File: config.mk
export PLATFORM = asap7
export DESIGN_NAME = zmenu_cursor_ctrl
export DESIGN_NICKNAME = d
export VERILOG_FILES = /design/src/rtl/zmenu_cursor_ctrl.sv
export SDC_FILE = /design/constraint.sdc
export NUM_CORES = 1
export LEC_CHECK = 0
export BUFFER_PORTS_ARGS = -buffer_cell BUFx2_ASAP7_75t_R
export CAP_MARGIN = 30
export CELL_PAD_IN_SITES_DETAIL_PLACEMENT = 0
export CELL_PAD_IN_SITES_GLOBAL_PLACEMENT = 2
export CORE_MARGIN = 1
export CORE_UTILIZATION = 37
export CORNER = TC
export DETAILED_ROUTE_END_ITERATION = 8
export PLACE_DENSITY = 0.91
export SLEW_MARGIN = 20
export SYNTH_ARGS = -nofsm -noshare
export SYNTH_HDL_FRONTEND = slang
export SYNTH_SLANG_ARGS = --single-unit
File: constraint.sdc
# times in ps, capacitances in fF
create_clock -name clk -period 582 [get_ports clk]
set_input_delay 145.5 -clock clk [delete_from_list [all_inputs] [get_ports clk]]
set_output_delay 145.5 -clock clk [all_outputs]
set_load 0.5 [all_outputs]
File: src/rtl/zmenu_cursor_ctrl.sv
// zmenu_cursor_ctrl: menu cursor with grouped items, wrap-around stepping,
// press-and-hold auto-repeat, per-group commit and cancel-to-committed.
//
// Ports:
//   clk, rst          clock; asynchronous active-high reset
//   en                block enable; low forces reset values synchronously
//   btn_prev/next     debounced step buttons (active-high levels)
//   btn_ok/cancel     debounced commit / revert buttons
//   cursor_index      flat cursor position (group*ITEMS_PER_GROUP + item)
//   cursor_group      group under the cursor
//   cursor_item       item within that group
//   sel_value         committed item per group, group g at [g*IDX_W +: IDX_W]
//   commit_pulse      one-cycle strobe on a commit
//   commit_group      group of the last commit
module zmenu_cursor_ctrl #(
    parameter int unsigned NUM_GROUPS      = 3,
    parameter int unsigned ITEMS_PER_GROUP = 5,
    parameter int unsigned IDX_W           = 8,
    parameter bit          LABEL_ITEM0     = 1'b1,
    parameter int unsigned REPEAT_DELAY    = 25000000,
    parameter int unsigned REPEAT_PERIOD   = 5000000,
    parameter logic [NUM_GROUPS*IDX_W-1:0] GROUP_DEFAULTS = {8'd1, 8'd1, 8'd0}
) (
    input  logic                        clk,
    input  logic                        rst,
    input  logic                        en,
    input  logic                        btn_prev,
    input  logic                        btn_next,
    input  logic                        btn_ok,
    input  logic                        btn_cancel,
    output logic [IDX_W-1:0]            cursor_index,
    output logic [IDX_W-1:0]            cursor_group,
    output logic [IDX_W-1:0]            cursor_item,
    output logic [NUM_GROUPS*IDX_W-1:0] sel_value,
    output logic                        commit_pulse,
    output logic [IDX_W-1:0]            commit_group
);

    localparam int unsigned      SEL_W       = NUM_GROUPS * IDX_W;
    localparam logic [IDX_W-1:0] MAX_IDX     = IDX_W'(NUM_GROUPS * ITEMS_PER_GROUP - 1);
    localparam logic [IDX_W-1:0] LAST_ITEM   = IDX_W'(ITEMS_PER_GROUP - 1);
    localparam logic [IDX_W-1:0] LAST_GROUP  = IDX_W'(NUM_GROUPS - 1);
    localparam logic [31:0]      DELAY_LAST  = 32'(REPEAT_DELAY - 1);
    localparam logic [31:0]      PERIOD_LAST = 32'(REPEAT_PERIOD - 1);

    typedef enum logic [1:0] {
        ST_IDLE   = 2'd0,
        ST_HOLD   = 2'd1,
        ST_REPEAT = 2'd2
    } state_t;

    state_t             state_q, state_d;
    logic               dir_prev_q, dir_prev_d;
    logic [31:0]        cnt_q, cnt_d;
    logic [3:0]         prev_q, prev_d;
    logic [3:0]         arm_q, arm_d;
    logic [IDX_W-1:0]   idx_d, grp_d, item_d, cgrp_d;
    logic [SEL_W-1:0]   sel_d;
    logic               pulse_d;

    logic [3:0]         btn_c;
    logic [3:0]         press_c;
    logic               held_c;
    logic [IDX_W-1:0]   cur_sel_c;
    logic               step;
    logic               step_prev;

    // Bit order: 0 prev, 1 next, 2 ok, 3 cancel.
    assign btn_c     = {btn_cancel, btn_ok, btn_next, btn_prev};
    // A button only arms after it has been seen low since reset/enable.
    assign press_c   = btn_c & ~prev_q & arm_q;
    assign held_c    = dir_prev_q ? btn_prev : btn_next;
    assign cur_sel_c = sel_value[cursor_group*IDX_W +: IDX_W];

    // State register.
    always_ff @(posedge clk or posedge rst) begin
        if (rst) begin
            state_q      <= ST_IDLE;
            dir_prev_q   <= 1'b0;
            cnt_q        <= '0;
            prev_q       <= '0;
            arm_q        <= '0;
            cursor_index <= '0;
            cursor_group <= '0;
            cursor_item  <= '0;
            sel_value    <= GROUP_DEFAULTS;
            commit_pulse <= 1'b0;
            commit_group <= '0;
        end else begin
            state_q      <= state_d;
            dir_prev_q   <= dir_prev_d;
            cnt_q        <= cnt_d;
            prev_q       <= prev_d;
            arm_q        <= arm_d;
            cursor_index <= idx_d;
            cursor_group <= grp_d;
            cursor_item  <= item_d;
            sel_value    <= sel_d;
            commit_pulse <= pulse_d;
            commit_group <= cgrp_d;
        end
    end

    // Next-state: auto-repeat FSM, then step > ok > cancel datapath.
    always_comb begin
        state_d    = state_q;
        dir_prev_d = dir_prev_q;
        cnt_d      = cnt_q;
        prev_d     = btn_c;
        arm_d      = arm_q | ~btn_c;
        idx_d      = cursor_index;
        grp_d      = cursor_group;
        item_d     = cursor_item;
        sel_d      = sel_value;
        pulse_d    = 1'b0;
        cgrp_d     = commit_group;
        step       = 1'b0;
        step_prev  = dir_prev_q;

        case (state_q)
            ST_IDLE: begin
                if (press_c[0]) begin
                    step       = 1'b1;
                    step_prev  = 1'b1;
                    dir_prev_d = 1'b1;
                    state_d    = ST_HOLD;
                    cnt_d      = '0;
                end else if (press_c[1]) begin
                    step       = 1'b1;
                    step_prev  = 1'b0;
                    dir_prev_d = 1'b0;
                    state_d    = ST_HOLD;
                    cnt_d      = '0;
                end
            end
            ST_HOLD: begin
                if (!held_c) begin
                    state_d = ST_IDLE;
                    cnt_d   = '0;
                end else if (cnt_q == DELAY_LAST) begin
                    step    = 1'b1;
                    state_d = ST_REPEAT;
                    cnt_d   = '0;
                end else begin
                    cnt_d = cnt_q + 32'd1;
                end
            end
            ST_REPEAT: begin
                if (!held_c) begin
                    state_d = ST_IDLE;
                    cnt_d   = '0;
                end else if (cnt_q == PERIOD_LAST) begin
                    step  = 1'b1;
                    cnt_d = '0;
                end else begin
                    cnt_d = cnt_q + 32'd1;
                end
            end
            default: begin
                state_d = ST_IDLE;
                cnt_d   = '0;
            end
        endcase

        if (step) begin
            if (step_prev) begin
                if (cursor_item == '0) begin
                    item_d = LAST_ITEM;
                    grp_d  = (cursor_group == '0) ? LAST_GROUP : cursor_group - 1'b1;
                end else begin
                    item_d = cursor_item - 1'b1;
                end
                idx_d = (cursor_index == '0) ? MAX_IDX : cursor_index - 1'b1;
            end else begin
                if (cursor_item == LAST_ITEM) begin
                    item_d = '0;
                    grp_d  = (cursor_group == LAST_GROUP) ? '0 : cursor_group + 1'b1;
                end else begin
                    item_d = cursor_item + 1'b1;
                end
                idx_d = (cursor_index == MAX_IDX) ? '0 : cursor_index + 1'b1;
            end
        end else if (state_q == ST_IDLE && press_c[2]) begin
            if (!(LABEL_ITEM0 && cursor_item == '0)) begin
                sel_d[cursor_group*IDX_W +: IDX_W] = cursor_item;
                pulse_d = 1'b1;
                cgrp_d  = cursor_group;
            end
        end else if (state_q == ST_IDLE && press_c[3]) begin
            // Rebase the flat index onto the committed item without a multiply.
            item_d = cur_sel_c;
            idx_d  = cursor_index - cursor_item + cur_sel_c;
        end

        if (!en) begin
            state_d    = ST_IDLE;
            dir_prev_d = 1'b0;
            cnt_d      = '0;
            prev_d     = '0;
            arm_d      = '0;
            idx_d      = '0;
            grp_d      = '0;
            item_d     = '0;
            sel_d      = GROUP_DEFAULTS;
            pulse_d    = 1'b0;
            cgrp_d     = '0;
        end
    end

endmodule
# == Yosys cells after proc, flatten, opt, wreduce, memory -nomap -nowiden ==
# Index checks and enable logic that the tools add are counted.
# op_classes
n_eq_ne,18
n_bitwise,5
n_shift,3
reduce_logical,10
mux,63
n_addsub,10
# op_table
op,n
$mux W32,7
$mux W8,25
$mux W24,4
$pmux W32 S3,1
$neg A11 Y34,1
$shift A8 B34 Y24 const A,1
$shiftx A8 B34 Y24,1
$add A32 B1 Y32 const B,1
$eq A32 B23 Y1 const B,1
$eq A32 B25 Y1 const B,1
$add A8 B1 Y8 const B,3
$bwmux W24,1
$logic_not A8 Y1,3
$shiftx A24 B12 Y8,1
$sub A8 B1 Y8 const B,3
$mux W1,15
$mux W2,6
$reduce_and A3 Y1,3
$add A8 B8 Y8,1
$and A4 B4 Y4,2
$eq A8 B2 Y1 const B,1
$eq A8 B3 Y1 const B,1
$eq A8 B4 Y1 const B,1
$mux W4,2
16 further kinds,23
# word_totals
register_bits,100

# == Logic depth before layout (Yosys ltp) ==
# Gate-level depths: netlist (run 1).
# depth
word_depth,9
ltp_mapped,17

# == Worst setup path before layout (run 1) ==
# Ideal clock, no wire load.
# synth_timing
path_kind,register -> register
from,register cursor_group[1]
to,register cursor_index[5]
period_less_slack_ps,570.9
n_path_buf,3
arrival_ps,551.9
setup_time_ps,19.0
setup_slack_ps,11.1
stages_incl_launch_ff,18
path_cell_list,DFFASRHQNx1 -> BUFx2 -> BUFx2 -> BUFx2 -> OA211x2 -> OA21x2 -> INVx1 -> FAx1 -> FAx1 -> INVx1 -> FAx1 -> INVx1 -> MAJx2 -> MAJx2 -> XNOR2x2 -> OR5x1 -> NAND2x1 -> AO21x1
# synth_via
elab_chain_len,6
# synth_rtl
item,line_no,source
from (decl),32,"output logic [IDX_W-1:0] cursor_group,"
from (signal assigned),96,cursor_group <= grp_d;
$shiftx A24 B12 Y8,73,assign cur_sel_c = sel_value[cursor_group*IDX_W +: IDX_W];
$add A8 B8 Y8,192,idx_d = cursor_index - cursor_item + cur_sel_c;
$mux W8,189,end else if (state_q == ST_IDLE && press_c[3]) begin
$mux W8,183,end else if (state_q == ST_IDLE && press_c[2]) begin
$mux W8,165,if (step) begin
$mux W8,195,if (!en) begin
to (signal assigned),95,cursor_index <= idx_d;
to (decl),31,"output logic [IDX_W-1:0] cursor_index,"
# Every way passes these cells. The select of a mux whose other input is x is not followed.
# A chain may end at the register's enable or synchronous reset.

# == Worst setup path in the final report (run 1) ==
# layout_timing
from,register cursor_group[0]
to,register cursor_index[5]
# Same word-level chain as after synthesis.

==> results.py, run 1 <==
metrics = {
    "detailed_routing": {
        "vias": 7578,
        "drc": 0,
        "wl_per_cell_um": 2.20,
        "wl_m2_um": 899,
        "wl_m4_um": 126,
        "dr.pass1.iters": 4,
        "drt_iter0_drc": 215,
        "dr_wl_m3_um": 1140,
        "ant_nets": 0,
        "drt_wl_total_um": 2230,
        "viasPerCell": 7.50,
    },
    "min_path": {
        "hp-class": "reg2reg",
    },
    "cts": {
        "cts_buffers": 9,
        "clock_sinks": 100,
        "cts.clk_slew.worst_paths_ps": 32,
        "htreeDepth": 3,
        "cts_setup_buffers": 0,
        "holdBufCountCts": 0,
        "worstSkewPairLatency_ps": 69,
        "cts-root-buf": "BUFx4",
        "cts_resized": 0,
        "cts_tree": "done",
        "clockBufferDepth": 2,
    },
    "timing": {
        "worstMarginPinSlew_ps": 218,
        "fmax_mhz": 1850,
        "final.min_clock_period_ps": 539,
        "finalSetupViolations": 0,
        "tns_ps": 0,
        "period_share_pct": 92.7,
        "relSlewSlack_pct": 32.0,
        "skew_ps": 6.00,
        "drv_slew": 0,
        "hold_viol": 0,
        "rsz0062_at_grt": "no",
        "hold_ws_ps": 57.0,
    },
    "placed_design": {
        "gp_congestion": 0.557,
        "port_buffers": 63,
        "dp_hpwl_um": 1610,
        "dp_cells": 995,
    },
    "flow_run": {
        "drv_cap": 0,
    },
    "logic_synthesis": {
        "yosysSeqAreaShare_pct": 38.2,
        "syn_area_um2": 99.2,
        "synth.distinct_cells": 40,
        "synth-seq-cells": 100,
        "syn_inst": 742,
        "ys_warn_count": 1,
        "postSynthAreaPerCell_um2": 0.134,
    },
    "power": {
        "ir_worst_vdd_mv": 3.77,
        "power_leakage_nw": 85.4,
        "power_density_nw_per_um2": 5370,
    },
    "global_routing": {
        "grt_max_degree": 65,
        "grt_pass1_vias": 6751,
        "grt_usage_pct": 7.86,
        "grt_pass1_wl_um": 3510,
        "grt_overflow_total": 0,
    },
    "setup_path": {
        "critPathKind": "reg2reg",
        "worstPathArrival_ps": 592,
        "path_max_fanout": 13,
        "crit_path_start_kind": "register",
        "required_ps": 634,
        "end_kind": "register",
    },
    "die": {
        "die_h_um": 18.4,
        "ios": 64,
        "core_area_um2": 264,
        "die_area_um2": 338,
        "die_width_um": 18.4,
        "rows": 60,
        "start_util_pct": 37.6,
    },
    "cells_and_area": {
        "synthToLayoutAreaGrowth_pct": 12.9,
        "final_nets": 901,
        "fillers": 1404,
        "n_antenna_cell": 0,
        "drive_gt1_share_pct": 27.4,
        "mostFrequentLayoutCells": "100 x DFFASRHQNx1, 100 x TIEHIx1, 87 x INVx1, 64 x BUFx2, 60 x NAND2x1",
        "layoutNonFillerInstCount": 1011,
    },
    "status": {
        "status": "complete, no violations",
    },
}
## layer usage
layer,up-vias,global-route usage [%],part of all wire [%]
M7,-,0,0
M6,0,0,0
M5,0,1.89,2.6
M4,57,1.34,5.7
M3,384,16.2,51
M2,4320,18.9,40
M1,2817,-,-
## logic make-up after synthesis
family          synth area share (%)
simple gates                    26.6
other cells                   0.0441
compound gates                  21.9
fa+ha+maj                       2.04
xor+xnor                        4.20
flops                           38.2
buf+inv                         7.05
## cell type report
cell class / count / area (um2) / area share [%]
inverters: 88 / 3.88 / 3.46
well taps: 120 / 3.50 / 3.12
clock inverters: 4 / 0.860 / 0.768
clock buffers: 12 / 1.40 / 1.25
multi-input cells: 510 / 54.3 / 48.4
repair buffers: 77 / 5.88 / 5.24
tie cells: 100 / 4.37 / 3.90
flip-flops and latches: 100 / 37.9 / 33.8
## registers in the layout, summed over array words and instances (netlist names)
name,cells
cnt_q,32
sel_value,24
commit_group,8
cursor_group,8
cursor_index,8
cursor_item,8
arm_q,4
prev_q,4
state_q,2
commit_pulse,1
dir_prev_q,1
## Yosys cell counts, drive strengths merged
cell type	count	area [um2]
AO31	1	0.233
AOI221	1	0.204
AO21	42	3.67
NOR3	3	0.481
XOR2	8	1.28
AND5	7	0.816
FA	8	1.63
AO22	7	0.919
AO211	1	0.233
AOI21	10	1.17
INV	88	3.85
AO33	2	0.292
AOI22	1	0.146
TIEHI	1	0.0437
OA31	2	0.437
NAND2	60	5.25
OAI21	19	2.22
AO32	24	2.80
NOR2	20	1.75
OR3	45	3.94
NAND3	2	0.321
OR5	6	0.700
OR4	17	1.75
OA21	19	1.94
AOI211	5	0.875
AO221	7	1.02
OA211	44	5.13
OA22	2	0.292
AND3	52	4.55
BUF	43	3.15
OR2	13	1.14
AND2	36	3.21
DFFASRHQN	100	37.9
MAJ	3	0.394
XNOR2	18	2.89
AND4	24	2.45
OAI22	1	0.146
## critical path, stage by stage (launching register included)
cell,delay (ps)
DFFASRHQNx1,84
INVx1,22
BUFx3,32
AND3x1,29
OA21x2,23
INVx1,12
FAx1,87
FAx1,54
INVx1,15
MAJx2,30
MAJx2,29
XNOR2x2,27
OR5x1,49
NAND2x1,13
AO21x1,16
## per-stage QoR
step	setup WS (ps)	utilization, %	instance area [um2]	power [mW]
finish	42.8	42.4	112	0.601
global route	20.0	42.4	112	0.626
CTS	43.3	42.4	112	0.603
detailed placement	51.9	41.6	110	0.479
global placement	56.7	41.6	110	0.479
floorplan	11.1	-	104	0.439
## power by group
part	leakage [nW]	switching (mW)	internal, mW
Sequential	14.6	0.0253	0.140
Combinational	68.5	0.155	0.156
Clock	2.32	0.0760	0.0491
Total	85.4	0.256	0.345
## final timing paths
check                      slack, ps             from              end  cells after the start
max                               43  cursor_group[0]  cursor_index[5]                     14
min in group asynchronous        111              rst  commit_group[3]                      2
max reg2reg                       43  cursor_group[0]  cursor_index[5]                     14
min reg2reg                       57         arm_q[3]         arm_q[3]                      1
min                               57         arm_q[3]         arm_q[3]                      1
max in group asynchronous        357              rst        cnt_q[29]                      3
(Power assumes the default switching activity.)
==> run 2: changes to the inputs <==
--- a/config.mk
+++ b/config.mk
@@ -5,6 +5,7 @@
 export SDC_FILE = /design/constraint.sdc
 export NUM_CORES = 1
 export LEC_CHECK = 0
+export ABC_AREA = 1
 export BUFFER_PORTS_ARGS = -buffer_cell BUFx2_ASAP7_75t_R
 export CAP_MARGIN = 30
 export CELL_PAD_IN_SITES_DETAIL_PLACEMENT = 0
@@ -13,7 +14,7 @@
 export CORE_UTILIZATION = 37
 export CORNER = TC
 export DETAILED_ROUTE_END_ITERATION = 8
-export PLACE_DENSITY = 0.91
+export PLACE_DENSITY = 0.92
 export SLEW_MARGIN = 20
 export SYNTH_ARGS = -nofsm -noshare
 export SYNTH_HDL_FRONTEND = slang
==> results.py, run 2 <==
metrics = {
    "logic_synthesis": {
        "yosysTopAreaCellShare_pct": 33.5,
        "ys_top_cells_by_area": "DFFASRHQNx1 34%, NAND2x1 12%, OAI21x1 9.4%",
        "syn_inst": 900,
        "synth_flop_cell": "DFFASRHQNx1",
        "synth.distinct_cells": 38,
        "yosysSeqAreaShare_pct": 33.5,
        "ys_warn_count": 1,
        "synthTopCellsByCount": "157 x NAND2x1, 133 x INVx1, 100 x DFFASRHQNx1, 92 x NOR2x1, 91 x OAI21x1",
        "synth_most_common_cell": "NAND2x1",
        "synth-seq-cells": 100,
        "postSynthAreaPerCell_um2": 0.126,
        "async_reset_ff_share_pct": 100,
        "yosys.area.top_type": "DFFASRHQNx1",
        "syn_area_um2": 113,
    },
    "detailed_routing": {
        "drt_iter0_drc": 164,
        "wl_m2_um": 946,
        "drc": 0,
        "drt_wl_total_um": 2400,
        "ant_nets": 0,
        "viasPerCell": 6.68,
        "wl_per_cell_um": 2.01,
        "dr_wl_m3_um": 1220,
        "wl_m4_um": 180,
        "vias": 7981,
        "dr.pass1.iters": 4,
    },
    "power": {
        "p_int_mw": 0.345,
        "power_leakage_nw": 94.5,
        "comb_power_share_pct": 59.1,
        "seq_power_share_pct": 24.1,
        "ir_worst_vdd_mv": 1.60,
        "power.switching_mw": 0.330,
        "switching_share_pct": 48.9,
        "p_clk_share_pct": 16.8,
        "power_density_nw_per_um2": 5320,
    },
    "die": {
        "start_util_pct": 37.5,
        "die_h_um": 19.5,
        "die_area_um2": 380,
        "core_area_um2": 301,
        "ios": 64,
        "die_width_um": 19.5,
        "rows": 64,
    },
    "cells_and_area": {
        "n_antenna_cell": 0,
        "largest_register_ffs": 32,
        "drive_gt1_share_pct": 19.0,
        "layoutNonFillerInstCount": 1195,
        "final_nets": 1077,
        "seqCellArea_um2": 37.9,
        "synthToLayoutAreaGrowth_pct": 12.4,
        "top_regs": "cnt_q (32), sel_value (24)",
        "multi_input_area_um2": 66.3,
        "layout_commonest_cell": "NAND2x1",
        "finalInstanceArea_um2": 127,
        "largest_register": "cnt_q",
        "fillers": 1591,
        "mostFrequentLayoutCells": "157 x NAND2x1, 132 x INVx1, 100 x DFFASRHQNx1, 100 x TIEHIx1, 92 x NOR2x1",
    },
    "setup_path": {
        "cp_num_buf_inv": 3,
        "path_max_fanout": 9,
        "end_kind": "register",
        "crit_path_start_kind": "register",
        "worstPathArrival_ps": 597,
        "cpPeakStageDelay_ps": 101,
        "path_delay_family": "adder cells",
        "worstPathCellList": "AND2x4 > AO22x1 > AO21x1 > NAND2x1 > FAx1 > FAx1 > INVx1 > FAx1 > INVx1 > NAND3x1 > NAND2x1 > INVx1 > OAI21x1 > NAND2x1 > NOR2x1 > NOR2x1 > OAI21x1",
        "required_ps": 631,
        "critPathKind": "reg2reg",
        "critPathSlowestCell": "DFFASRHQNx1",
    },
    "cts": {
        "clock_sinks": 100,
        "cts_tree": "done",
        "cts_resized": 0,
        "holdBufCountCts": 0,
        "worstSkewPairLatency_ps": 69,
        "clockBufferDepth": 2,
        "cts_buffers": 9,
        "htreeDepth": 3,
        "cts-root-buf": "BUFx4",
        "cts.clk_slew.worst_paths_ps": 30,
        "cts_setup_buffers": 0,
    },
    "flow_run": {
        "drv_cap": 0,
    },
    "timing": {
        "period_share_pct": 94.2,
        "fmax_mhz": 1820,
        "tns_ps": 0,
        "hold_viol": 0,
        "relSlewSlack_pct": 35.4,
        "skew_ps": 6.16,
        "worstMarginPinSlew_ps": 207,
        "final.min_clock_period_ps": 548,
        "rsz0062_at_grt": "no",
        "drv_slew": 0,
        "finalSetupViolations": 0,
    },
    "global_routing": {
        "grt_usage_pct": 7.83,
        "grt_pass1_wl_um": 3820,
        "grt_max_degree": 35,
        "grt_overflow_total": 0,
        "grt_pass1_vias": 7253,
    },
    "placed_design": {
        "dp_hpwl_um": 1860,
        "gp_congestion": 0.587,
        "placed_cell_area_um2": 125,
        "port_buffers": 63,
        "dp_cells": 1179,
    },
    "min_path": {
        "hp-class": "reg2reg",
    },
    "status": {
        "status": "complete, no violations",
    },
}
## run 2: cell type report
cell class | instances | area share, %
Multi-Input combinational cell | 630 | 52.2
Sequential cell | 100 | 29.8
Timing Repair Buffer | 82 | 5.33
Inverter | 139 | 4.90
Tie cell | 100 | 3.44
Tap cell | 128 | 2.94
Clock buffer | 11 | 0.918
Clock inverter | 5 | 0.493
## run 2: cells by family (layout without fill, tap and decap cells)
family / after synthesis / after routing / synth area share (%)
buffers and inverters: 169 / 237 / 7.80
flip-flops: 100 / 100 / 33.5
adder cells (fa/ha/maj): 9 / 9 / 1.56
other: 1 / 100 / 0.0387
AND/OR/NAND/NOR: 392 / 392 / 32.9
XOR/XNOR: 31 / 31 / 4.41
AO/OA/AOI/OAI: 198 / 198 / 19.8
## run 2: power by group through the flow
stage / combinational, mW / clock (mW) / sequential (mW)
3_5_place_dp: 0.401 / 0 / 0.168
2_1_floorplan: 0.358 / 0 / 0.160
5_1_grt: 0.422 / 0.120 / 0.164
3_3_place_gp: 0.398 / 0 / 0.168
4_1_cts: 0.402 / 0.115 / 0.163
6_report: 0.400 / 0.113 / 0.163
## run 2: routing by layer
layer  up-vias  share of wire [%]  GRT usage, %
M7           -                  0             0
M6           0                  0             0
M5           0                2.2          1.81
M4          57                7.5          1.90
M3         331                 51          16.0
M2        4516                 39          18.3
M1        3077                  -             -
## run 2: stage by stage
step / setup WS [ps] / utilization [%] / power (mW) / hold slack [ps]
after floorplan: 53.4 / - / 0.518 / 54.9
after global placement: 45.6 / 41.4 / 0.566 / 56.0
after detailed placement: 41.5 / 41.6 / 0.569 / 56.6
after CTS: 35.8 / 42.2 / 0.680 / 55.3
after global routing: 10.2 / 42.2 / 0.707 / 56.3
final: 34.0 / 42.2 / 0.676 / 54.9
## run 2: final timing paths
path                            startpoint              end  slack (ps)  depth (start not counted)
max                        cursor_group[0]  cursor_index[7]          34                         17
min                           sel_value[5]     sel_value[5]          55                          1
max reg2reg                cursor_group[0]  cursor_index[7]          34                         17
min reg2reg                   sel_value[5]     sel_value[5]          55                          1
max in group asynchronous              rst         cnt_q[5]         386                          4
min in group asynchronous              rst    sel_value[17]          79                          2
## run 2: worst register-to-register path, stage by stage, from the launching register on
cell	delay [ps]
DFFASRHQNx1	101
AND2x4	46
AO22x1	29
AO21x1	24
NAND2x1	23
FAx1	80
FAx1	32
INVx1	30
FAx1	32
INVx1	26
NAND3x1	14
NAND2x1	19
INVx1	14
OAI21x1	10
NAND2x1	11
NOR2x1	12
NOR2x1	14
OAI21x1	12
==> run 3: changes to the inputs <==
--- a/config.mk
+++ b/config.mk
@@ -8,13 +8,12 @@
 export ABC_AREA = 1
 export BUFFER_PORTS_ARGS = -buffer_cell BUFx2_ASAP7_75t_R
 export CAP_MARGIN = 30
-export CELL_PAD_IN_SITES_DETAIL_PLACEMENT = 0
-export CELL_PAD_IN_SITES_GLOBAL_PLACEMENT = 2
 export CORE_MARGIN = 1
-export CORE_UTILIZATION = 37
+export CORE_UTILIZATION = 56
 export CORNER = TC
 export DETAILED_ROUTE_END_ITERATION = 8
 export PLACE_DENSITY = 0.92
+export RECOVER_POWER = 50
 export SLEW_MARGIN = 20
 export SYNTH_ARGS = -nofsm -noshare
 export SYNTH_HDL_FRONTEND = slang
==> results.py, run 3 (same netlist as run 2, synthesis figures left out) <==
metrics = {
    "status": {
        "status": "complete, no violations",
    },
    "placed_design": {
        "gp_congestion": 0.575,
        "post-place-ws_ps": 35.6,
        "dp_hpwl_um": 1760,
        "port_buffers": 63,
    },
    "die": {
        "die_h_um": 16.2,
        "rows": 52,
        "die_width_um": 16.2,
        "core_area_um2": 199,
        "die_area_um2": 263,
        "ios": 64,
        "start_util_pct": 56.9,
    },
    "timing": {
        "drv_slew": 0,
        "fmax_mhz": 1790,
        "hold_viol": 0,
        "worst_slack_ps": 24.8,
        "rsz0062_at_grt": "no",
        "period_share_pct": 95.7,
        "finalSetupViolations": 0,
        "relSlewSlack_pct": 36.5,
        "skew_ps": 6.19,
        "tns_ps": 0,
        "final.min_clock_period_ps": 557,
        "worstMarginPinSlew_ps": 203,
    },
    "global_routing": {
        "grt_max_degree": 69,
        "grt_usage_pct": 10.7,
        "grt_pass1_vias": 7511,
        "grt_overflow_total": 0,
        "grt_pass1_wl_um": 3690,
    },
    "setup_path": {
        "path_max_fanout": 9,
        "crit_path_start_kind": "register",
        "worstPathArrival_ps": 605,
        "critPathKind": "reg2reg",
        "end_kind": "register",
        "required_ps": 630,
    },
    "power": {
        "ir_worst_vdd_mv": 2.78,
        "switching_share_pct": 49.9,
        "p_clk_share_pct": 17.1,
        "power_density_nw_per_um2": 5370,
        "power_leakage_nw": 93.1,
        "power.switching_mw": 0.338,
        "comb_power_share_pct": 58.8,
        "p_int_mw": 0.339,
        "seq_power_share_pct": 24.1,
    },
    "cts": {
        "htreeDepth": 3,
        "cts.clk_slew.worst_paths_ps": 35,
        "holdBufCountCts": 0,
        "cts_buffers": 9,
        "cts-root-buf": "BUFx4",
        "cts_resized": 0,
        "clock_sinks": 100,
        "cts_tree": "done",
        "clockBufferDepth": 2,
        "worstSkewPairLatency_ps": 70,
        "cts_setup_buffers": 0,
    },
    "detailed_routing": {
        "viasPerCell": 7.01,
        "drc": 0,
        "vias": 8199,
        "wl_per_cell_um": 1.94,
        "drt_wl_total_um": 2260,
        "ant_nets": 0,
        "dr.pass1.iters": 4,
        "drt_iter0_drc": 141,
    },
    "cells_and_area": {
        "synthToLayoutAreaGrowth_pct": 11.5,
        "top_regs": "cnt_q (32), sel_value (24)",
        "layout_commonest_cell": "NAND2x1",
        "final_nets": 1075,
        "seqCellArea_um2": 37.9,
        "drive_gt1_share_pct": 18.8,
        "multi_input_area_um2": 66.3,
        "n_antenna_cell": 0,
        "final_core_util_pct": 63.5,
        "mostFrequentLayoutCells": "157 x NAND2x1, 133 x INVx1, 100 x DFFASRHQNx1, 100 x TIEHIx1, 92 x NOR2x1",
        "fillers": 963,
        "largest_register": "cnt_q",
        "largest_register_ffs": 32,
    },
    "min_path": {
        "hp-class": "reg2reg",
    },
    "flow_run": {
        "drv_cap": 0,
    },
}
[run 3: changes by cell type in the layout (fill, tap and decap cells not counted), sizes merged]
cell,before,now
BUF,93,89
CKINVDC,1,3
[run 3: layer usage]
layer / wire length, um / share of wire, % / vias up / GRT usage, %
M7: 0 / 0 / - / 0
M3: 1220 / 54 / 531 / 23.2
M5: 66 / 2.9 / 0 / 2.68
M4: 263 / 12 / 63 / 2.00
M2: 716 / 32 / 4533 / 23.9
M6: 0 / 0 / 0 / 0
M1: - / - / 3072 / -
[run 3: final timing paths]
kind | startpoint | endpoint | slack, ps | cells past startpoint
worst max-delay path | cursor_group[0] | cursor_index[7] | 25 | 17
worst min-delay path | sel_value[2] | sel_value[2] | 55 | 1
worst max register to register | cursor_group[0] | cursor_index[7] | 25 | 17
worst min register to register | sel_value[2] | sel_value[2] | 55 | 1
max in group asynchronous | rst | cursor_index[6] | 313 | 4
min in group asynchronous | rst | cnt_q[4] | 122 | 3
[run 3: power by group through the flow]
stage	Clock, mW	Sequential (mW)	Combinational (mW)
final	0.115	0.163	0.398
after global routing	0.122	0.164	0.417
after CTS	0.116	0.163	0.398
after detailed placement	0	0.168	0.397
after global placement	0	0.167	0.391
after floorplan	0	0.160	0.358
[run 3: layout make-up]
class	instances	area share, %
inverters	139	4.93
flip-flops and latches	100	30.1
clock inverters	7	1.06
well taps	104	2.41
clock buffers	9	0.728
repair buffers	80	4.76
tie cells	100	3.47
multi-input cells	630	52.6
[run 3: per-stage QoR]
step / area (um2) / std cells / hold WS [ps] / total power [mW]
final: 126 / 1169 / 54.9 / 0.677
after detailed placement: 124 / 1151 / 56.8 / 0.564
after global placement: 124 / 1151 / 56.1 / 0.558
after global routing: 126 / 1169 / 56.5 / 0.703
after floorplan: 117 / 999 / 54.9 / 0.518
after CTS: 126 / 1167 / 55.4 / 0.676
[run 3: critical path, stage by stage (launching register included)]
cell and delay [ps]:
DFFASRHQNx1 102, AND2x4 45, AO22x1 29, AO21x1 24, NAND2x1 23, FAx1 79, FAx1 33, INVx1 30
FAx1 33, INVx1 25, NAND3x1 14, NAND2x1 19, INVx1 14, OAI21x1 10, NAND2x1 12, NOR2x1 12
NOR2x1 14, OAI21x1 12
